The PDK used here is ASAP7 with modified .lib files: the timing, capacitance and power values were changed, while the .lef, .gds and wire RC files are unchanged. All results below are for the modified .lib, and differ from what the original PDK gives.

--- config.mk ---
export PLATFORM = asap7
export DESIGN_NAME = nmos_famux_n
export DESIGN_NICKNAME = d
export VERILOG_FILES = /design/src/rtl/nmos_pkg.sv /design/src/rtl/nmos_prio_enc.sv /design/src/rtl/nmos_famux_n.sv
export SDC_FILE = /design/constraint.sdc
export NUM_CORES = 1
export LEC_CHECK = 0
export BUFFER_PORTS_ARGS = -buffer_cell BUFx2_ASAP7_75t_R
export CAP_MARGIN = 20
export CORE_MARGIN = 2.5
export CORE_UTILIZATION = 50
export CORNER = TC
export DETAILED_ROUTE_END_ITERATION = 7
export PLACE_DENSITY = 0.79
export SLEW_MARGIN = 20
export SYNTH_ARGS = -nofsm -noshare
export SYNTH_HDL_FRONTEND = slang
export SYNTH_SLANG_ARGS = --single-unit
export TC_NLDM_LIB_FILES = /design/modified/asap7sc7p5t_AO_RVT_TT_nldm_211120.lib /design/modified/asap7sc7p5t_INVBUF_RVT_TT_nldm_220122.lib /design/modified/asap7sc7p5t_OA_RVT_TT_nldm_211120.lib /design/modified/asap7sc7p5t_SIMPLE_RVT_TT_nldm_211120.lib /design/modified/asap7sc7p5t_SEQ_RVT_TT_nldm_220123.lib
--- constraint.sdc ---
# times in ps, capacitances in fF
create_clock -name main_clk -period 430 [get_ports main_clk]
set_input_delay 107.5 -clock main_clk [delete_from_list [all_inputs] [get_ports main_clk]]
set_output_delay 107.5 -clock main_clk [all_outputs]
set_load 10 [all_outputs]
--- src/rtl/nmos_pkg.sv ---
`default_nettype none
// +----------------------------------------------------------------------+
// | nmos_pkg : shared modes and helpers for NMOS wide cells     rev 1.0  |
// +----------------------------------------------------------------------+
package nmos_pkg;

   typedef enum logic {
      PRIO   = 1'b0,
      STRICT = 1'b1
   } famux_mode_e;

   // True when two or more bits are set; clearing the lowest set bit must leave something.
   function automatic logic onehot_multi(input logic [15:0] v);
      return |(v & (v - 16'd1));
   endfunction

endpackage
`default_nettype wire

--- src/rtl/nmos_prio_enc.sv ---
`default_nettype none
// +----------------------------------------------------------------------+
// | nmos_prio_enc : N-input highest-index priority encoder      rev 1.0  |
// +----------------------------------------------------------------------+
module nmos_prio_enc
   import nmos_pkg::*;
#(
   parameter int N     = 3,
   parameter int IDX_W = (N > 1) ? $clog2(N) : 1
) (
   input  logic [N-1:0]     req_i,
   output logic [IDX_W-1:0] idx_o,
   output logic             any_o,
   output logic             multi_o
);

   logic [15:0] w_req16;

   always_comb begin
      w_req16 = 16'(req_i);
      any_o   = |req_i;
      multi_o = onehot_multi(w_req16);
      idx_o   = '0;
      // Ascending scan, so the last match (highest index) wins.
      for (int k = 0; k < N; k++) begin
         if (req_i[k]) begin
            idx_o = k[IDX_W-1:0];
         end
      end
   end

endmodule
`default_nettype wire

--- src/rtl/nmos_famux_n.sv ---
`default_nettype none
// +----------------------------------------------------------------------+
// | nmos_famux_n : registered N-way force-mux with hold-age     rev 1.0  |
// +----------------------------------------------------------------------+
module nmos_famux_n
   import nmos_pkg::*;
#(
   parameter int             W       = 8,
   parameter int             N       = 3,
   parameter logic [W-1:0]   RST_VAL = '0,
   parameter int             AGE_W   = 8,
   parameter int             STRICT  = 0
) (
   input  logic               main_clk,
   input  logic               main_rst,
   input  logic [N*W-1:0]     d,
   input  logic [N-1:0]       sel,
   input  logic [W-1:0]       ff,
   output logic [W-1:0]       q,
   output logic               q_vld,
   output logic               q_chg,
   output logic               conflict,
   output logic [AGE_W-1:0]   age
);

   localparam int               c_IDX_W   = $clog2(N);
   localparam famux_mode_e      c_MODE    = (STRICT != 0) ? nmos_pkg::STRICT : nmos_pkg::PRIO;
   localparam logic [AGE_W-1:0] c_AGE_MAX = {AGE_W{1'b1}};

   logic [c_IDX_W-1:0] w_idx;
   logic               w_any;
   logic               w_multi;
   logic               w_load;
   logic [W-1:0]       w_val;

   logic [W-1:0]       q_d, q_q;
   logic               vld_d, vld_q;
   logic               chg_d, chg_q;
   logic               conf_d, conf_q;
   logic [AGE_W-1:0]   age_d, age_q;

   nmos_prio_enc #(
      .N     (N),
      .IDX_W (c_IDX_W)
   ) u_enc (
      .req_i   (sel),
      .idx_o   (w_idx),
      .any_o   (w_any),
      .multi_o (w_multi)
   );

   always_comb begin
      // In strict mode a multi-select cycle behaves exactly like an idle one.
      w_load = w_any && !(w_multi && (c_MODE == nmos_pkg::STRICT));
      w_val  = d[w_idx*W +: W] | ff;

      q_d    = w_load ? w_val : q_q;
      vld_d  = vld_q | w_load;
      chg_d  = w_load && (w_val != q_q);
      conf_d = w_multi;
      if (w_load) begin
         age_d = '0;
      end else if (age_q == c_AGE_MAX) begin
         age_d = age_q;
      end else begin
         age_d = age_q + 1'b1;
      end
   end

   always_ff @(posedge main_clk or posedge main_rst) begin
      if (main_rst) begin
         q_q    <= RST_VAL;
         vld_q  <= 1'b0;
         chg_q  <= 1'b0;
         conf_q <= 1'b0;
         age_q  <= '0;
      end else begin
         q_q    <= q_d;
         vld_q  <= vld_d;
         chg_q  <= chg_d;
         conf_q <= conf_d;
         age_q  <= age_d;
      end
   end

   assign q        = q_q;
   assign q_vld    = vld_q;
   assign q_chg    = chg_q;
   assign conflict = conf_q;
   assign age      = age_q;

endmodule
`default_nettype wire

--- asap7_excerpts/config.mk ---
# Some lines of asap7/config.mk
# A value set with ?= is a default, which the design's own settings replace.
export DONT_USE_CELLS          = *x1p*_ASAP7* *xp*_ASAP7*
export DONT_USE_CELLS          += SDF* ICG*
export PLACE_DENSITY ?= 0.60
export MIN_ROUTING_LAYER       ?= M2
export MIN_CLK_ROUTING_LAYER   ?= M4
export MAX_ROUTING_LAYER       ?= M7
--- asap7_excerpts/tech.lef ---
# Some lines of asap7/lef/asap7_tech_1x_201209.lef
LAYER M1
  TYPE ROUTING ;
  DIRECTION VERTICAL ;
  PITCH 0.036 ;
  WIDTH 0.018 ;
END M1
LAYER M2
  TYPE ROUTING ;
  DIRECTION HORIZONTAL ;
  WIDTH 0.018 ;
  PITCH 0.045 0.036 ;
END M2
LAYER M3
  TYPE ROUTING ;
  DIRECTION VERTICAL ;
  PITCH 0.036 ;
  WIDTH 0.018 ;
END M3
LAYER M4
  TYPE ROUTING ;
  DIRECTION HORIZONTAL ;
  PITCH 0.048 ;
  WIDTH 0.024 ;
END M4
LAYER M5
  TYPE ROUTING ;
  DIRECTION VERTICAL ;
  PITCH 0.048 ;
  WIDTH 0.024 ;
END M5
LAYER M6
  TYPE ROUTING ;
  DIRECTION HORIZONTAL ;
  PITCH 0.064 ;
  WIDTH 0.032 ;
END M6
LAYER M7
  TYPE ROUTING ;
  DIRECTION VERTICAL ;
  PITCH 0.064 ;
  WIDTH 0.032 ;
  TYPE ROUTING ;
  DIRECTION VERTICAL ;
END M7
# Some lines of asap7/lef/asap7sc7p5t_28_R_1x_220121a.lef
SITE asap7sc7p5t
  CLASS CORE ;
  SIZE 0.054 BY 0.270 ;
END asap7sc7p5t
--- asap7_excerpts/setRC.tcl ---
# Some lines of asap7/setRC.tcl
# Resistance in kohm and capacitance in fF, per um of wire. Final timing uses extracted values instead.
set_layer_rc -layer M2 -resistance 4.62311E-02 -capacitance 1.84542E-01
set_layer_rc -layer M3 -resistance 3.63251E-02 -capacitance 1.53955E-01
set_layer_rc -layer M4 -resistance 2.03083E-02 -capacitance 1.89434E-01
set_layer_rc -layer M5 -resistance 1.93005E-02 -capacitance 1.71593E-01
set_layer_rc -layer M6 -resistance 1.18619E-02 -capacitance 1.76146E-01
set_layer_rc -layer M7 -resistance 1.25311E-02 -capacitance 1.47030E-01
set_wire_rc -signal -resistance 3.23151E-02 -capacitance 1.73323E-01
set_wire_rc -clock -resistance 5.13971E-02 -capacitance 1.44549E-01
--- asap7_excerpts/modified/cells.lib ---
/* Modified .lib (not the original ASAP7 values) */
/* An excerpt, not the whole library; the values are the modified ones that the flow read. It holds,
   for a selection of cell families, the type with the most total area after synthesis of the first
   run. Some cells of the worst setup path after layout of the first run are included. Some of that
   path's arcs have their delay table, with only the index points near the path's slews and loads.
   Where several tables fit an arc's edges, the slowest sets its delay; tables that set no delay on
   this path are left out. The other tables are samples, cut to their first index points. All files
   have the units and conditions of the first. Other cells, attributes and tables are omitted. */
/* /design/modified/asap7sc7p5t_AO_RVT_TT_nldm_211120.lib (modified) */
library (asap7sc7p5t_AO_RVT_TT_nldm_211120) {
  delay_model : table_lookup;
  capacitive_load_unit (1,ff);
  leakage_power_unit : "1pW";
  time_unit : "1ps";
  voltage_unit : "1V";
  input_threshold_pct_fall : 50;
  input_threshold_pct_rise : 50;
  nom_voltage : 0.7;
  output_threshold_pct_fall : 50;
  output_threshold_pct_rise : 50;
  slew_lower_threshold_pct_fall : 10;
  slew_lower_threshold_pct_rise : 10;
  slew_upper_threshold_pct_fall : 90;
  slew_upper_threshold_pct_rise : 90;
  lu_table_template (delay_template_7x7_x1) {
    variable_1 : input_net_transition;
    variable_2 : total_output_net_capacitance;
  }
  cell (AO21x1_ASAP7_75t_R) {
    area : 0.08748;
    leakage_power () {
      value : 310.612;
    }
    pin (Y) {
      direction : output;
      function : "(A1 * A2) + (B)";
      max_capacitance : 46.08;
      timing () {
        related_pin : "A1";
        timing_sense : positive_unate;
        timing_type : combinational;
        cell_rise (delay_template_7x7_x1) {
          index_1 ("5, 10, 20");
          index_2 ("0.72, 1.44, 2.88");
          values ( \
            "19.3528, 23.1512, 30.0534", \
            "20.6387, 24.4353, 31.3312", \
            "23.0008, 26.8014, 33.7113" \
          );
        }
      }
    }
    pin (A1) {
      direction : input;
      capacitance : 0.550465;
      rise_capacitance : 0.550465;
      fall_capacitance : 0.542004;
    }
    pin (A2) {
      direction : input;
      capacitance : 0.56432;
      rise_capacitance : 0.56432;
      fall_capacitance : 0.563914;
    }
    pin (B) {
      direction : input;
      capacitance : 0.56503;
      rise_capacitance : 0.558865;
      fall_capacitance : 0.56503;
    }
  }
}
/* /design/modified/asap7sc7p5t_INVBUF_RVT_TT_nldm_220122.lib (modified) */
library (asap7sc7p5t_INVBUF_RVT_TT_nldm_211120) {
  lu_table_template (delay_template_7x7_x1) {
    variable_1 : input_net_transition;
    variable_2 : total_output_net_capacitance;
  }
  cell (BUFx2_ASAP7_75t_R) {
    area : 0.0729;
    leakage_power () {
      value : 271.488;
    }
    pin (Y) {
      direction : output;
      function : "A";
      max_capacitance : 92.16;
    }
    pin (A) {
      direction : input;
      capacitance : 0.550307;
      rise_capacitance : 0.550307;
      fall_capacitance : 0.550257;
    }
  }
  cell (BUFx3_ASAP7_75t_R) {
    area : 0.08748;
    pin (Y) {
      direction : output;
      function : "A";
      max_capacitance : 92.16;
      timing () {
        related_pin : "A";
        timing_sense : positive_unate;
        timing_type : combinational;
        cell_fall (delay_template_7x7_x1) {
          index_1 ("5, 10, 20");
          index_2 ("5.76, 11.52");
          values ( \
            "16.969, 21.9566", \
            "18.2427, 23.2472", \
            "20.9796, 25.8571" \
          );
        }
      }
    }
    pin (A) {
      direction : input;
      capacitance : 0.648478;
      rise_capacitance : 0.648478;
      fall_capacitance : 0.648453;
    }
  }
  cell (INVx1_ASAP7_75t_R) {
    area : 0.04374;
    leakage_power () {
      value : 136.082;
    }
    pin (Y) {
      direction : output;
      function : "!A";
      max_capacitance : 46.08;
      timing () {
        related_pin : "A";
        timing_sense : negative_unate;
        timing_type : combinational;
        cell_rise (delay_template_7x7_x1) {
          index_1 ("5, 10");
          index_2 ("0.72, 1.44");
          values ( \
            "6.56179, 9.34919", \
            "8.26439, 11.0351" \
          );
        }
      }
    }
    pin (A) {
      direction : input;
      capacitance : 0.60133;
      rise_capacitance : 0.60133;
      fall_capacitance : 0.601058;
    }
  }
}
/* /design/modified/asap7sc7p5t_OA_RVT_TT_nldm_211120.lib (modified) */
library (asap7sc7p5t_OA_RVT_TT_nldm_211120) {
  lu_table_template (delay_template_7x7_x1) {
    variable_1 : input_net_transition;
    variable_2 : total_output_net_capacitance;
  }
  power_lut_template (power_template_7x7_x1) {
    variable_1 : input_transition_time;
    variable_2 : total_output_net_capacitance;
  }
  cell (OA21x2_ASAP7_75t_R) {
    area : 0.10206;
    leakage_power () {
      value : 280.959;
    }
    pin (Y) {
      direction : output;
      function : "(A1 * B) + (A2 * B)";
      max_capacitance : 92.16;
      timing () {
        related_pin : "A1";
        timing_sense : positive_unate;
        timing_type : combinational;
        cell_rise (delay_template_7x7_x1) {
          index_1 ("5, 10");
          index_2 ("1.44, 2.88, 5.76");
          values ( \
            "17.0383, 20.0173, 25.1878", \
            "18.2668, 21.2438, 26.4079" \
          );
        }
      }
      internal_power () {
        related_pin : "B";
        when : "(!A1 * A2)";
        rise_power (power_template_7x7_x1) {
          index_1 ("5, 10, 20");
          index_2 ("1.44, 2.88");
          values ( \
            "0.132157, 0.138543", \
            "0.129339, 0.135533", \
            "0.126155, 0.129023" \
          );
        }
      }
    }
    pin (A1) {
      direction : input;
      capacitance : 0.52695;
      rise_capacitance : 0.519788;
      fall_capacitance : 0.52695;
    }
    pin (A2) {
      direction : input;
      capacitance : 0.555646;
      rise_capacitance : 0.554728;
      fall_capacitance : 0.555646;
    }
    pin (B) {
      direction : input;
      capacitance : 0.544021;
      rise_capacitance : 0.544021;
      fall_capacitance : 0.536855;
    }
  }
}
/* /design/modified/asap7sc7p5t_SIMPLE_RVT_TT_nldm_211120.lib (modified) */
library (asap7sc7p5t_SIMPLE_RVT_TT_nldm_211120) {
  lu_table_template (delay_template_7x7_x1) {
    variable_1 : input_net_transition;
    variable_2 : total_output_net_capacitance;
  }
  power_lut_template (power_template_7x7_x1) {
    variable_1 : input_transition_time;
    variable_2 : total_output_net_capacitance;
  }
  cell (AND2x2_ASAP7_75t_R) {
    area : 0.08748;
    leakage_power () {
      value : 203.709;
    }
    pin (Y) {
      direction : output;
      function : "(A * B)";
      max_capacitance : 92.16;
    }
    pin (A) {
      direction : input;
      capacitance : 0.449493;
      rise_capacitance : 0.449493;
      fall_capacitance : 0.437196;
    }
    pin (B) {
      direction : input;
      capacitance : 0.489479;
      rise_capacitance : 0.489203;
      fall_capacitance : 0.489479;
    }
  }
  cell (AND3x2_ASAP7_75t_R) {
    area : 0.10206;
    pin (Y) {
      direction : output;
      function : "(A * B * C)";
      max_capacitance : 92.16;
      timing () {
        related_pin : "C";
        timing_sense : positive_unate;
        timing_type : combinational;
        cell_fall (delay_template_7x7_x1) {
          index_1 ("20, 40, 80");
          index_2 ("1.44, 2.88");
          values ( \
            "20.2098, 22.7769", \
            "25.7659, 28.3914", \
            "33.3954, 36.2394" \
          );
        }
      }
    }
    pin (A) {
      direction : input;
      capacitance : 0.549126;
      rise_capacitance : 0.547924;
      fall_capacitance : 0.549126;
    }
    pin (B) {
      direction : input;
      capacitance : 0.512249;
      rise_capacitance : 0.512249;
      fall_capacitance : 0.501613;
    }
    pin (C) {
      direction : input;
      capacitance : 0.543226;
      rise_capacitance : 0.543226;
      fall_capacitance : 0.531835;
    }
  }
  cell (MAJx2_ASAP7_75t_R) {
    area : 0.13122;
    leakage_power () {
      value : 456.207;
    }
    pin (Y) {
      direction : output;
      function : "(A * B) + (A * C) + (B * C)";
      max_capacitance : 92.16;
      timing () {
        related_pin : "A";
        timing_sense : positive_unate;
        timing_type : combinational;
        cell_rise (delay_template_7x7_x1) {
          index_1 ("5, 10, 20");
          index_2 ("1.44, 2.88, 5.76");
          values ( \
            "23.9872, 28.2436, 35.4707", \
            "25.62, 29.868, 37.0947", \
            "29.2005, 33.4319, 40.6578" \
          );
        }
      }
    }
    pin (A) {
      direction : input;
      capacitance : 0.806784;
      rise_capacitance : 0.806293;
      fall_capacitance : 0.806784;
    }
    pin (B) {
      direction : input;
      capacitance : 1.52241;
      rise_capacitance : 1.51034;
      fall_capacitance : 1.52241;
    }
    pin (C) {
      direction : input;
      capacitance : 1.29466;
      rise_capacitance : 1.29466;
      fall_capacitance : 1.29354;
    }
  }
  cell (NAND2x1_ASAP7_75t_R) {
    area : 0.08748;
    leakage_power () {
      value : 233.563;
    }
    pin (Y) {
      direction : output;
      function : "(!A) + (!B)";
      max_capacitance : 46.08;
      timing () {
        related_pin : "A";
        timing_sense : negative_unate;
        timing_type : combinational;
        cell_rise (delay_template_7x7_x1) {
          index_1 ("5, 10, 20");
          index_2 ("0.72, 1.44, 2.88");
          values ( \
            "7.36774, 9.47232, 13.5772", \
            "8.58567, 10.7593, 14.8505", \
            "11.183, 13.3157, 17.4576" \
          );
        }
      }
    }
    pin (A) {
      direction : input;
      capacitance : 1.34665;
      rise_capacitance : 1.34665;
      fall_capacitance : 1.2974;
    }
    pin (B) {
      direction : input;
      capacitance : 1.34685;
      rise_capacitance : 1.34483;
      fall_capacitance : 1.34685;
    }
  }
  cell (NOR2x1_ASAP7_75t_R) {
    area : 0.08748;
    leakage_power () {
      value : 105.04;
    }
    pin (Y) {
      direction : output;
      function : "(!A * !B)";
      max_capacitance : 46.08;
      timing () {
        related_pin : "A";
        timing_sense : negative_unate;
        timing_type : combinational;
        cell_rise (delay_template_7x7_x1) {
          index_1 ("5, 10");
          index_2 ("0.72, 1.44");
          values ( \
            "11.2054, 14.5927", \
            "13.0207, 16.4348" \
          );
        }
      }
    }
    pin (A) {
      direction : input;
      capacitance : 1.04141;
      rise_capacitance : 1.00229;
      fall_capacitance : 1.04141;
    }
    pin (B) {
      direction : input;
      capacitance : 1.05787;
      rise_capacitance : 1.05787;
      fall_capacitance : 1.0553;
    }
  }
  cell (OR3x1_ASAP7_75t_R) {
    area : 0.08748;
    leakage_power () {
      value : 133.362;
    }
    pin (Y) {
      direction : output;
      function : "(A) + (B) + (C)";
      max_capacitance : 46.08;
      timing () {
        related_pin : "B";
        timing_sense : positive_unate;
        timing_type : combinational;
        cell_fall (delay_template_7x7_x1) {
          index_1 ("20, 40, 80");
          index_2 ("0.72, 1.44");
          values ( \
            "38.7076, 43.1915", \
            "44.308, 48.8465", \
            "52.7389, 57.509" \
          );
        }
      }
      internal_power () {
        related_pin : "C";
        rise_power (power_template_7x7_x1) {
          index_1 ("5, 10");
          index_2 ("0.72, 1.44, 2.88");
          values ( \
            "0.0763127, 0.0795056, 0.0822603", \
            "0.0734991, 0.0766326, 0.0798872" \
          );
        }
      }
    }
    pin (A) {
      direction : input;
      capacitance : 0.573764;
      rise_capacitance : 0.573764;
      fall_capacitance : 0.57173;
    }
    pin (B) {
      direction : input;
      capacitance : 0.53647;
      rise_capacitance : 0.525491;
      fall_capacitance : 0.53647;
    }
    pin (C) {
      direction : input;
      capacitance : 0.536748;
      rise_capacitance : 0.524744;
      fall_capacitance : 0.536748;
    }
  }
  cell (OR5x1_ASAP7_75t_R) {
    area : 0.11664;
    pin (Y) {
      direction : output;
      function : "(A) + (B) + (C) + (D) + (E)";
      max_capacitance : 46.08;
      timing () {
        related_pin : "C";
        timing_sense : positive_unate;
        timing_type : combinational;
        cell_fall (delay_template_7x7_x1) {
          index_1 ("10, 20, 40");
          index_2 ("2.88, 5.76");
          values ( \
            "69.9057, 84.7451", \
            "72.4709, 87.2934", \
            "77.2982, 92.1291" \
          );
        }
      }
    }
    pin (A) {
      direction : input;
      capacitance : 0.501161;
      rise_capacitance : 0.501161;
      fall_capacitance : 0.499838;
    }
    pin (B) {
      direction : input;
      capacitance : 0.455577;
      rise_capacitance : 0.444411;
      fall_capacitance : 0.455577;
    }
    pin (C) {
      direction : input;
      capacitance : 0.453966;
      rise_capacitance : 0.44248;
      fall_capacitance : 0.453966;
    }
    pin (D) {
      direction : input;
      capacitance : 0.454577;
      rise_capacitance : 0.44333;
      fall_capacitance : 0.454577;
    }
    pin (E) {
      direction : input;
      capacitance : 0.490766;
      rise_capacitance : 0.478704;
      fall_capacitance : 0.490766;
    }
  }
  cell (TIEHIx1_ASAP7_75t_R) {
    area : 0.04374;
    leakage_power () {
      value : 1.0522;
    }
    pin (H) {
      direction : output;
      function : "1";
    }
  }
  cell (XNOR2x1_ASAP7_75t_R) {
    area : 0.17496;
    leakage_power () {
      value : 290.435;
    }
    pin (Y) {
      direction : output;
      function : "(A * B) + (!A * !B)";
      max_capacitance : 46.08;
      timing () {
        related_pin : "B";
        timing_sense : negative_unate;
        timing_type : combinational;
        when : "!A";
        cell_rise (delay_template_7x7_x1) {
          index_1 ("10, 20");
          index_2 ("0.72, 1.44, 2.88");
          values ( \
            "14.4935, 18.1797, 25.3579", \
            "17.6062, 21.5444, 28.7193" \
          );
        }
      }
    }
    pin (A) {
      direction : input;
      capacitance : 1.88425;
      rise_capacitance : 1.84309;
      fall_capacitance : 1.88425;
    }
    pin (B) {
      direction : input;
      capacitance : 1.88027;
      rise_capacitance : 1.86675;
      fall_capacitance : 1.88027;
    }
  }
}
/* /design/modified/asap7sc7p5t_SEQ_RVT_TT_nldm_220123.lib (modified) */
library (asap7sc7p5t_SEQ_RVT_TT_nldm_220123) {
  lu_table_template (delay_template_7x7) {
    variable_1 : input_net_transition;
    variable_2 : total_output_net_capacitance;
  }
  power_lut_template (passive_power_template_7x1) {
    variable_1 : input_transition_time;
  }
  cell (DFFASRHQNx1_ASAP7_75t_R) {
    area : 0.37908;
    leakage_power () {
      value : 689.646;
    }
    pin (QN) {
      direction : output;
      function : "IQN";
      max_capacitance : 46.08;
      timing () {
        related_pin : "CLK";
        timing_sense : non_unate;
        timing_type : rising_edge;
        cell_rise (delay_template_7x7) {
          index_1 ("5, 10");
          index_2 ("0.72, 1.44");
          values ( \
            "38.9774, 42.9192", \
            "40.2881, 44.2287" \
          );
        }
      }
    }
    pin (CLK) {
      direction : input;
      capacitance : 0.634172;
      rise_capacitance : 0.634172;
      fall_capacitance : 0.631702;
      internal_power () {
        when : "(!D * !RESETN * !SETN * !QN)";
        rise_power (passive_power_template_7x1) {
          index_1 ("5, 10");
          values ( \
            "0.245653, 0.242979" \
          );
        }
      }
    }
    pin (D) {
      direction : input;
      capacitance : 0.7695;
      rise_capacitance : 0.7695;
      fall_capacitance : 0.765494;
    }
    pin (RESETN) {
      direction : input;
      capacitance : 1.01351;
      rise_capacitance : 1.01351;
      fall_capacitance : 1.01013;
    }
    pin (SETN) {
      direction : input;
      capacitance : 1.47885;
      rise_capacitance : 1.47582;
      fall_capacitance : 1.47885;
    }
    ff (IQN,IQNN) {
      clear : "!SETN";
      clocked_on : "CLK";
      next_state : "!D";
      preset : "!RESETN";
    }
  }
}
Results with the modified .lib:
# ---- Word level (Yosys, flattened, before mapping)
# Index checks and enable logic that the tools add are counted.
# Widths: inputs -> output; s select.
dict set report word_totals {
  register_bits 19
  input_bits 37
  out_inout_bits 19
}
dict set report op_classes {
  add_sub_neg 2
  eq_ne 3
  shifts 1
  n_mux 4
  n_bitwise 3
  n_reduce_logical 3
}
# operator n
set op_table {}
lappend op_table {{$shiftx 24x6->8} 1}
lappend op_table {{$and 3x16->16} 1}
lappend op_table {{$mux 8} 2}
lappend op_table {{$reduce_or 16->1} 1}
lappend op_table {{$add 8x1->8 const B} 1}
lappend op_table {{$eq 8x8->1 const B} 1}
lappend op_table {{$ne 8x8->1} 1}
lappend op_table {{$or 8x8->8} 1}
lappend op_table {{$sub 3x1->4 const B} 1}
lappend op_table {{$reduce_or 3->1} 1}
lappend op_table {{$mux 2} 1}
lappend op_table {{$ne 2x1->1 const B} 1}
lappend op_table {{$logic_and 1x1->1} 1}
lappend op_table {{$mux 1} 1}
lappend op_table {{$or 1x1->1} 1}

# ---- Depth between registers and ports, before layout
# Gate-level depths: netlist of the first run.
dict set report logic_depth {
  ltp_word 6
  depth_mapped 6
  depth_no_buf 5
}

# ---- By module
# A second synthesis of the first run with hierarchy kept.
dict set report unflattened {
  cells_unflattened 179
  area_unflattened_um2 22.278
}
# mod n_inst cells_per_inst area_each_um2 seq_area_each_um2
set by_module_without_submodules {}
lappend by_module_without_submodules {nmos_famux_n 1 174 21.855 7.203}
lappend by_module_without_submodules {nmos_prio_enc 1 5 0.423 0.000}

# ---- Worst setup path before layout of the first run
# Ideal clock, no wire load.
dict set report synth_timing {
  kind {input to register}
  from {input sel[0]}
  to {register age_q[2] (netlist: age[2])}
  setup_ps 14.0
  arrival_ps 282.4
  required_ps 416.0
  path_slack_ps 133.6
  stages 5
  n_path_buf 0
  cell_sequence {OR3x1 -> OR5x1 -> AND3x2 -> XNOR2x1 -> AND2x4}
}
dict set report synth_via {
  elab_chain_cells 2
  elab_cells_between_ends 3
  cone_classes {eq/ne: 1; mux: 1; reduce/logical: 1}
}
# element line
set synth_rtl {}
lappend synth_rtl {{from (decl)} nmos_famux_n.sv:17} ;# input logic [N-1:0] sel,
lappend synth_rtl {{$reduce_or 3->1 (*)} nmos_prio_enc.sv:21} ;# any_o = |req_i;
lappend synth_rtl {{$ne 2x1->1 (no line) or $mux 8 (tied branches)} -}
lappend synth_rtl {{to (signal assigned)} nmos_famux_n.sv:82} ;# age_q <= age_d;
lappend synth_rtl {{to (decl)} nmos_famux_n.sv:40} ;# logic [AGE_W-1:0] age_d, age_q;
# Every way passes the cells marked *; elsewhere a longest branch is shown, timed or not.
# A chain may end at the register's enable or synchronous reset.

# ---- Worst setup path in the final report of the first run
dict set report layout_timing {
  from {input sel[2]}
  to {register age_q[2] (netlist: age[2])}
}
# Same word-level chain as after synthesis.

# ---- Use of the excerpt's cells after synthesis of the first run
# cell_type n total_area_um2
set synth_cells_by_type {}
lappend synth_cells_by_type {DFFASRHQNx1 19 7.203}
lappend synth_cells_by_type {OR3x1 24 2.100}
lappend synth_cells_by_type {OA21x2 17 1.735}
lappend synth_cells_by_type {AO21x1 19 1.662}
lappend synth_cells_by_type {AND2x2 17 1.487}
lappend synth_cells_by_type {INVx1 25 1.094}
lappend synth_cells_by_type {BUFx2 11 0.802}
lappend synth_cells_by_type {NAND2x1 7 0.612}
lappend synth_cells_by_type {NOR2x1 3 0.262}
lappend synth_cells_by_type {OR5x1 2 0.233}
lappend synth_cells_by_type {XNOR2x1 1 0.175}
lappend synth_cells_by_type {MAJx2 1 0.131}
lappend synth_cells_by_type {AND3x2 1 0.102}
lappend synth_cells_by_type {TIEHIx1 1 0.044}
lappend synth_cells_by_type {{types not in the excerpt (15)} 45 5.497}
lappend synth_cells_by_type {total 193 23.138}

# ---- Cell delays on the worst setup path of the routed design of the first run
# Extracted parasitics: loads include the wires, and delays are computed at the effective capacitance, not at the whole load.
dict set report layout_launch {
  kind {input to register}
  port_arrival_ps 107.5
}
# cell_type pins edges input_wire_delay_ps input_slew_ps output_load_fF arc_delay_ps
set layout_path_arcs {}
lappend layout_path_arcs {BUFx2 A->Y fall->fall 0.1 0.3 15.16 29.5}
lappend layout_path_arcs {OR3x1 B->Y fall->fall 1.6 44.8 0.73 45.4}
lappend layout_path_arcs {BUFx3 A->Y fall->fall 0.1 15.7 8.45 21.6}
lappend layout_path_arcs {OR5x1 C->Y fall->fall 0.8 18.9 3.50 75.2}
lappend layout_path_arcs {AND3x2 C->Y fall->fall 0.3 46.2 1.93 27.8}
lappend layout_path_arcs {XNOR2x1 B->Y fall->rise 0.1 10.2 1.02 16.1}
lappend layout_path_arcs {AND2x4 B->Y rise->rise 0.1 29.1 0.88 20.1}
dict set report layout_path_end {
  arrival_ps 346.4
  required_ps 452.6
  path_slack_ps 106.3
}

Results with the modified .lib:
==> out/metrics.cfg, run 1 <==
[run_status]
status=complete, no violations

[cells_and_area]
drive_gt1_share_pct=43.8
syn2layout_area_growth_pct=25.0
final_nets=298
fin_cells=308
nFillCells=284
num_antenna_cells=0

[route]
drc_errors=0
vias=1994
first_pass_iters=3
ant_nets=0
wl_per_cell_um=1.91
via_per_inst=6.47
drt_iter0_markers=123
wl_um=587

[synth]
syn_inst=193
ys_ff_latch=19
ys_warn_count=1
syn_area_um2=23.1
yosysMostFrequentCell=INVx1
yosysTopAreaCell=DFFASRHQNx1
synth_area_per_cell_um2=0.120
synth_ff_type=DFFASRHQNx1
synth_cell_types=29
ys_seq_area_share_pct=31.1
synth_async_sr_flop_share_pct=100
synth_area_leaders=DFFASRHQNx1, OR3x1, OA21x2, AO21x1, AND2x2
synth_common_cells=INVx1, OR3x1, AO21x1, DFFASRHQNx1
yosysTopAreaCellShare_pct=31.1

[timing]
slew_headroom_pct=38.5
fin_hold_ws_ps=54.2
fin_skew_ps=3.27
tns_ps=0
worst_slew_pin_slew_ps=197
period_share_pct=75.3
hold_viol_final=0
rsz0062_at_grt=false
setup_viol=0
final_max_slew_viol_count=0
clock.fmax_mhz=3090
period_needed_ps=324

[floorplanning]
die_h_um=11.8
core_area_um2=43.7
start_util_pct=52.9
ioPinCount=56
die_w_um=11.8
placementRows=24
die_area_um2=139

[clock_network]
clock_latency_ps=36
cts_made_buffers=3
cts_resized=0
cts_tree=built
cts_setup_buffers=0
numClockSinks=19
clock-root-buffer=BUFx2
cts_buffer_depth=2
hold_buffers=0
clkTransAtPathRegs_ps=29
htreeDepth=1

[critical_path]
max_stage_delay_ps=75
crit_required_ps=453
ff2ff_setup_slack_ps=136
r2r_cells=5
cp-start-kind=input pin
reg2reg_from=age[2]
critical_path_arrival_ps=346
critPathKind=input pin to register
reg2reg_to=age[2]
cp_slowest_cell=OR5x1
cp-end-kind=register
crit_end=age[2]
path_cells=BUFx2 > OR3x1 > BUFx3 > OR5x1 > AND3x2 > XNOR2x1 > AND2x4
path_max_fanout=21
critPathLaunch=sel[2]

[global_routing]
grt_usage_pct=5.10
grt_pass1_vias=1897
grt_pass1_wl_um=924
overflow=0
grt_max_degree=22

[place]
dpl.hpwl_um=491
gp_congestion=0.541
portBuffers=55
dpl.cell_count=304

[pwr]
leakage_nw=41.3
power_density_nw_per_um2=3990
ir_worst_vdd_mv=1.27

[worst_hold_path]
hold_class=register to register

[job]
cap_viol_max_count=0

-- placed cells by master (no fill, tap or decap) --
cell type and count:
NOR2x1 3, AO221x1 2, AND3x2 1, NOR3x1 1, MAJx2 1, AND2x4 1, AND5x1 1, DFFASRHQNx1 19
AND3x1 2, AND2x2 17, AOI21x1 4, BUFx3 2, OR4x1 4, XNOR2x1 1, OR3x1 24, AOI211x1 8
OA21x2 17, OR2x2 11, INVx1 25, AO21x1 19, BUFx2 58, AND4x1 2, OR4x2 1, OR5x1 2
AOI22x1 1, OA33x2 2, TIEHIx1 19, OA211x2 3, AO22x1 2, NAND2x1 7
-- per-stage QoR --
| step | util [%] | worst slack (ps) | instance area [µm²] | power (W) |
|---|---|---|---|---|
| finish | 66.1 | 106 | 28.9 | 0.000115 |
| global route | 66.1 | 103 | 28.9 | 0.000121 |
| CTS | 66.1 | 109 | 28.9 | 0.000116 |
| detailed placement | 65.4 | 71.5 | 28.6 | 0.0000905 |
| global placement | 65.4 | 74.5 | 28.6 | 0.0000903 |
| floorplan | - | 134 | 23.9 | 0.0000787 |
-- power breakdown --
group	internal (W)	switching, W
Combinational	0.0000184	0.0000295
Clock	0.00000722	0.0000187
Sequential	0.0000377	0.00000379
-- critical path: cells and delay by family --
kind                      cells  cell delay, ps
and+or+nand+nor               4             169
xor gates and xnor gates      1              16
buffers and inverters         2              51
-- registers in the layout, indices dropped and copies added (netlist names) --
| name | cells |
|---|---|
| q_chg | 1 |
| q_vld | 1 |
| age | 8 |
| conflict | 1 |
| q | 8 |
-- cell families after synthesis --
group	share of synthesized area (%)
AO/OA/AOI/OAI	28.5
XOR/XNOR	0.756
adder cells (fa/ha/maj)	0.567
buffers and inverters	8.19
flip-flops	31.1
other	0.189
AND/OR/NAND/NOR	30.6
-- per-layer routing --
layer	global-route usage [%]	vias to the layer above	routed length, µm
M1	-	790	-
M5	1.83	0	46
M6	0	0	0
M3	9.62	139	263
M2	10.4	1031	197
M4	3.12	34	80
M7	0	-	0
-- how the worst min path moves through the flow --
stage	startpoint	to	slack, ps	cells past startpoint
floorplan	age[7]	age[7]	53	1
global placement	age[7]	age[7]	55	1
detailed placement	age[7]	age[7]	55	1
CTS	age[7]	age[7]	54	1
global route	age[7]	age[7]	57	1
finish	age[7]	age[7]	54	1
-- cell type report --
type                    count  area, µm²  area share, %
multi-input cells         137       14.0           48.4
clock buffers               4      0.306           1.06
well taps                  48       1.40           4.84
flip-flops and latches     19       7.20           24.9
tie cells                  19      0.831           2.87
inverters                  25       1.09           3.78
repair buffers             56       4.10           14.2
No activity file was read; power rests on OpenSTA's default activity.
==> run 2: changes to the inputs <==
Settings changed: CORE_UTILIZATION 50 to 47, PLACE_DENSITY 0.79 to 0.77.
Clock period 430 ps to 260 ps, I/O delays scaled along.
Results with the modified .lib:
==> run 2 against run 1 <==
Net effect:
- non-clock buffer count increased by 19
- global-route usage about the same
- largest cell class unchanged
- final cell count increased by 6.8%
- critical endpoint is now age[1]
- clock power increased by 67%
- register-to-register slack got worse by 120 ps
- combinational power increased by 77%
- critical path depth decreased by 1
==> out/metrics.cfg, run 2 (synthesis gave the netlist of run 1 again) <==
[timing]
rsz0062_at_grt=false
hold_viol_final=0  ; unchanged
setup_viol=0  ; unchanged
fin_skew_ps=3.83  ; +0.557 ps
period_needed_ps=246
layout_setup_ws_ps=14.1  ; -92.2 ps
period_share_pct=94.6
tns_ps=0  ; unchanged
slew_headroom_pct=81.5  ; +43 points
worst_slew_pin_slew_ps=59.1  ; -138 ps
final_max_slew_viol_count=0  ; unchanged
clock.fmax_mhz=4070

[clock_network]
cts_setup_buffers=0  ; unchanged
numClockSinks=19  ; unchanged
hold_buffers=0  ; unchanged
clock-root-buffer=BUFx2
clock_latency_ps=36  ; about the same
cts_tree=built
cts_made_buffers=3  ; unchanged
clkTransAtPathRegs_ps=29  ; about the same
htreeDepth=1  ; unchanged
cts_resized=0  ; unchanged
cts_buffer_depth=2  ; unchanged

[cells_and_area]
drive_gt1_share_pct=47.7  ; +3.8 points
fin_cells=329  ; +6.8%
syn2layout_area_growth_pct=33.2
num_antenna_cells=0  ; unchanged
final_cell_mix=BUFx2, INVx1, OR3x1
layout.cells.most_common=BUFx2
final_design_area_no_fill_um2=30.8  ; +6.6%
final_nets=317  ; +6.4%

[pwr]
power_density_nw_per_um2=6340  ; +59%
leakage_nw=47.2  ; +14%
ir_worst_vdd_mv=2.97  ; +130%
total_power_w=0.000196  ; +70%

[route]
ant_nets=0  ; unchanged
drt_iter0_markers=123  ; unchanged
drc_errors=0  ; unchanged
first_pass_iters=4  ; +1
wl_m2_um=219  ; +11%
via_per_inst=6.32  ; -2.4%
vias=2078  ; +4.2%
wl_um=608  ; +3.6%
wl_per_cell_um=1.85  ; -3.0%
route.m4.wl_um=77  ; -3.8%
routed-wl-m3_um=268  ; +1.9%

[run_status]
status=complete, no violations

[place]
dpl.hpwl_um=520  ; +6.0%
portBuffers=55  ; unchanged
pre_cts_slack_ps=1.50  ; -70.0 ps
dpl.cell_count=325  ; +6.9%
place_area_um2=30.5  ; +6.6%
gp_congestion=0.574  ; +6.1%

[global_routing]
overflow=0  ; unchanged
grt_pass1_wl_um=977  ; +5.7%
grt_usage_pct=5.05  ; -0.043 points
grt_max_degree=21  ; -4.5%
grt_pass1_vias=2035  ; +7.3%

[critical_path]
cp-end-kind=register
path_max_fanout=5  ; -76%
path_cells=OR4x2 > BUFx3 > NOR3x1 > AO21x1 > OR2x2 > OA211x2
max_stage_delay_ps=58  ; -17 ps
cp-start-kind=register
critPathKind=register to register
crit_required_ps=282  ; -170 ps
critical_path_arrival_ps=268  ; -78 ps
cp_slowest_cell=OR4x2

[floorplanning]
start_util_pct=49.2  ; -3.7 points
die_w_um=12.0  ; +1.8%
die_h_um=12.0  ; +1.8%
ioPinCount=56  ; unchanged
placementRows=25  ; +4.2%
core_area_um2=47.0  ; +7.5%
die_area_um2=144  ; +3.7%

[worst_hold_path]
hold_class=input pin to async pin

[job]
cap_viol_max_count=0  ; unchanged

==> run 2: cell count changes in the layout (fill, tap and decap cells not counted), sizes merged <==
cell  before  now
BUF       60   79
==> run 2: layer usage <==
metal | vias to the layer above | track usage [%] | part of all wire [%]
M7 | - | 0 | 0
M6 | 0 | 0 | 0
M5 | 0 | 1.99 | 6.9
M4 | 30 | 2.76 | 13
M3 | 149 | 9.41 | 44
M2 | 1073 | 10.6 | 36
M1 | 826 | - | -
==> run 2: area by class of cell <==
type,count,area (µm²)
Inverter,25,1.09
Sequential cell,19,7.20
Tap cell,50,1.46
Multi-Input combinational cell,137,14.0
Fill cell,295,16.2
Timing Repair Buffer,75,5.93
Tie cell,19,0.831
Clock buffer,4,0.306
==> run 2: per-stage QoR <==
| step | util, % | hold WS (ps) |
|---|---|---|
| 2_1_floorplan | - | 52.6 |
| 3_3_place_gp | 64.9 | 55.6 |
| 5_1_grt | 65.6 | 48.4 |
| 4_1_cts | 65.6 | 48.9 |
| 3_5_place_dp | 64.9 | 55.8 |
| 6_report | 65.6 | 47.2 |
==> run 2: worst paths after layout <==
| check | end | slack (ps) | start | depth (start not counted) |
|---|---|---|---|---|
| worst max register to register | age[1] | 14 | age[2] | 6 |
| worst max-delay path | age[1] | 14 | age[2] | 6 |
| max in group asynchronous | age[4] | 191 | main_rst | 3 |
| worst min-delay path | q_vld | 47 | main_rst | 3 |
| min in group main_clk | age[7] | 55 | age[7] | 1 |
| worst min register to register | age[7] | 55 | age[7] | 1 |
==> run 2: power breakdown <==
part	internal [W]	switching, W	total [W]
combinational	0.0000339	0.0000509	0.0000848
clock	0.0000119	0.0000314	0.0000433
sequential	0.0000623	0.00000504	0.0000674
total	0.000108	0.0000873	0.000196
==> run 2: worst max-delay path, delay by kind of cell, from the launching register on <==
| family | cells | cell delay, ps |
|---|---|---|
| AND/OR/NAND/NOR | 3 | 110 |
| AO/OA/AOI/OAI | 2 | 52 |
| flip-flops | 1 | 50 |
| buffers and inverters | 1 | 20 |
==> run 3: changes to the inputs <==
Settings changed: ABC_AREA from default to 1.
Results with the modified .lib:
==> run 3 against run 2 <==
Net effect:
- critical path type is now register to output port
- final cell count fell by 4.6%
- hold slack got worse by 4.2 ps
- final area fell by 5.2%
- non-clock buffer count fell by 13
- first-iteration DRC count fell by 85%
- wire length fell by 15%
- via count fell by 17%
==> out/metrics.cfg, run 3 <==
[synth]
yosysMostFrequentCell=INVx1
synth_area_leaders=DFFASRHQNx1, NAND2x1, AOI21x1, OAI21x1, INVx1
synth_cell_types=24  ; -17%
ys_ff_latch=19  ; unchanged
synth_async_sr_flop_share_pct=100  ; unchanged
yosysTopAreaCell=DFFASRHQNx1
syn_inst=186  ; -3.6%
ys_warn_count=1  ; unchanged
syn_area_um2=23.0  ; -0.57%
synth_area_per_cell_um2=0.124  ; +3.2%
ys_seq_area_share_pct=31.3  ; +0.18 points
yosysTopAreaCellShare_pct=31.3  ; +0.18 points
synth_ff_type=DFFASRHQNx1
synth_common_cells=INVx1, NAND2x1, AOI21x1, DFFASRHQNx1, OAI21x1

[route]
first_pass_iters=3  ; -1
wl_um=515  ; -15%
via_per_inst=5.52  ; -13%
ant_nets=0  ; unchanged
drc_errors=0  ; unchanged
drt_iter0_markers=18  ; -85%
route.m4.wl_um=76  ; -1.3%
routed-wl-m3_um=224  ; -16%
wl_m2_um=177  ; -19%
vias=1733  ; -17%
wl_per_cell_um=1.64  ; -11%

[pwr]
pwr-share-comb_pct=44.1  ; +0.7 points
seq_power_share_pct=33.7  ; -0.8 points
ir_worst_vdd_mv=2.00  ; -33%
total_power_w=0.000197  ; +0.82%
clock_power_share_pct=22.3  ; about the same
leakage_nw=44.3  ; -6.1%
power_density_nw_per_um2=6740  ; +6.3%
p_sw_w=0.0000989  ; +13%
p_int_w=0.0000981  ; -9.3%
switching_share_pct=50.2  ; +5.5 points

[critical_path]
max_stage_delay_ps=57  ; about the same
cp_top_family=flip-flops
critPathBufInv=2  ; +1
critPathLaunch=q[1]
r2r_cells=6  ; unchanged
critPathKind=register to output port
crit_required_ps=195  ; -87 ps
cp-start-kind=register
ff2ff_setup_slack_ps=61  ; +47 ps
critical_path_arrival_ps=150  ; -119 ps
reg2reg_from=age[0]
path_cells=INVx1 > BUFx2
cp.depth=2  ; -4
cp_slowest_cell=DFFASRHQNx1
path_max_fanout=3  ; -2
cp-end-kind=output port

[clock_network]
cts_setup_buffers=0  ; unchanged
htreeDepth=1  ; unchanged
clock-root-buffer=BUFx2
cts_buffer_depth=2  ; unchanged
cts_resized=0  ; unchanged
numClockSinks=19  ; unchanged
cts_made_buffers=3  ; unchanged
clock_latency_ps=37  ; about the same
clkTransAtPathRegs_ps=33  ; +4 ps
cts_tree=built
hold_buffers=0  ; unchanged

[timing]
fin_skew_ps=4.10  ; +0.270 ps
clock.fmax_mhz=4660  ; +15%
setup_viol=0  ; unchanged
period_share_pct=82.6  ; -12 points
layout_setup_ws_ps=45.3  ; +31.2 ps
worst_slew_pin_slew_ps=104  ; +45.1 ps
period_needed_ps=215  ; -31.2 ps
tns_ps=0  ; unchanged
slew_headroom_pct=67.4  ; -14 points
hold_viol_final=0  ; unchanged
rsz0062_at_grt=false
final_max_slew_viol_count=0  ; unchanged

[floorplanning]
die_area_um2=144  ; -0.33%
placementRows=25  ; unchanged
die_h_um=12.0  ; -0.17%
ioPinCount=56  ; unchanged
core_area_um2=46.7  ; -0.78%
die_w_um=12.0  ; -0.17%
start_util_pct=49.3  ; +0.10 points

[run_status]
status=complete, no violations

[job]
cap_viol_max_count=0  ; unchanged

[place]
dpl.hpwl_um=461  ; -11%
portBuffers=55  ; unchanged
gp_congestion=0.503  ; -12%
pre_cts_slack_ps=23.7  ; +22.2 ps

[global_routing]
overflow=0  ; unchanged
grt_max_degree=12  ; -43%
grt_pass1_wl_um=809  ; -17%
grt_pass1_vias=1689  ; -17%
grt_usage_pct=4.30  ; -0.76 points

[cells_and_area]
final_nets=302  ; -4.7%
drive_gt1_share_pct=37.5  ; -10 points
layout.cells.most_common=BUFx2
syn2layout_area_growth_pct=27.1
final_cell_mix=BUFx2, INVx1, NAND2x1
num_antenna_cells=0  ; unchanged

[worst_hold_path]
holdCritStartpoint=q_vld
worstHoldPathCells=1
hold_class=register to register

==> run 3: changes by cell type after synthesis, sizes merged, moves of 6 or more <==
cell    change
NAND3       +8
OAI21      +18
NAND2      +23
AOI21      +15
OR3        -22
AO21        -6
INV        +21
OA21        -8
AOI211      -8
OR2        -11
AND2       -12
==> run 3: cell type report <==
class | instances | area [µm²]
Fill cell | 278 | 17.4
Tap cell | 50 | 1.46
Clock inverter | 1 | 0.0729
Sequential cell | 19 | 7.20
Inverter | 46 | 2.17
Timing Repair Buffer | 62 | 4.74
Multi-Input combinational cell | 114 | 12.5
Clock buffer | 3 | 0.219
Tie cell | 19 | 0.831
==> run 3: cells by family after synthesis <==
family,count (synthesis),synth area share (%)
simple gates,50,23.3
fa+ha+maj,1,0.570
other cells,1,0.190
compound gates,59,27.8
xor+xnor,4,2.79
flops,19,31.3
buf+inv,52,14.0
==> run 3: path summary, 6_finish.rpt <==
path                           to
max                          q[1]
min                         q_vld
max reg2reg                age[5]
min reg2reg                 q_vld
max in group asynchronous  age[0]
min in group asynchronous  age[3]
==> run 3: worst reg2reg max path: stages, from the launching register on <==
cell         delay [ps]
DFFASRHQNx1          60
INVx3                17
AND3x4               27
AND3x4               24
AND3x4               27
NAND2x2              13
AOI21x1              17
==> run 3: power groups by stage <==
| stage | sequential [W] | clock, W | combinational (W) |
|---|---|---|---|
| floorplan | 0.0000677 | 0 | 0.0000708 |
| global placement | 0.0000683 | 0 | 0.0000870 |
| detailed placement | 0.0000682 | 0 | 0.0000876 |
| CTS | 0.0000664 | 0.0000442 | 0.0000877 |
| global route | 0.0000666 | 0.0000465 | 0.0000914 |
| finish | 0.0000663 | 0.0000439 | 0.0000869 |
==> run 3: metal layers <==
layer  track usage (%)  share of wire, %
M7                   0                 0
M2                7.75                34
M6                   0                 0
M4                3.54                15
M3                8.01                43
M5                1.85               7.0
==> run 3: metrics by stage <==
stage / utilization [%] / hold WS, ps / area, µm² / cells
after floorplan: - / 41.6 / 23.8 / 204
after global placement: 62.0 / 44.8 / 28.9 / 310
after detailed placement: 62.0 / 44.3 / 28.9 / 310
after CTS: 62.7 / 42.9 / 29.2 / 314
after global routing: 62.7 / 43.6 / 29.2 / 314
final: 62.7 / 43.0 / 29.2 / 314
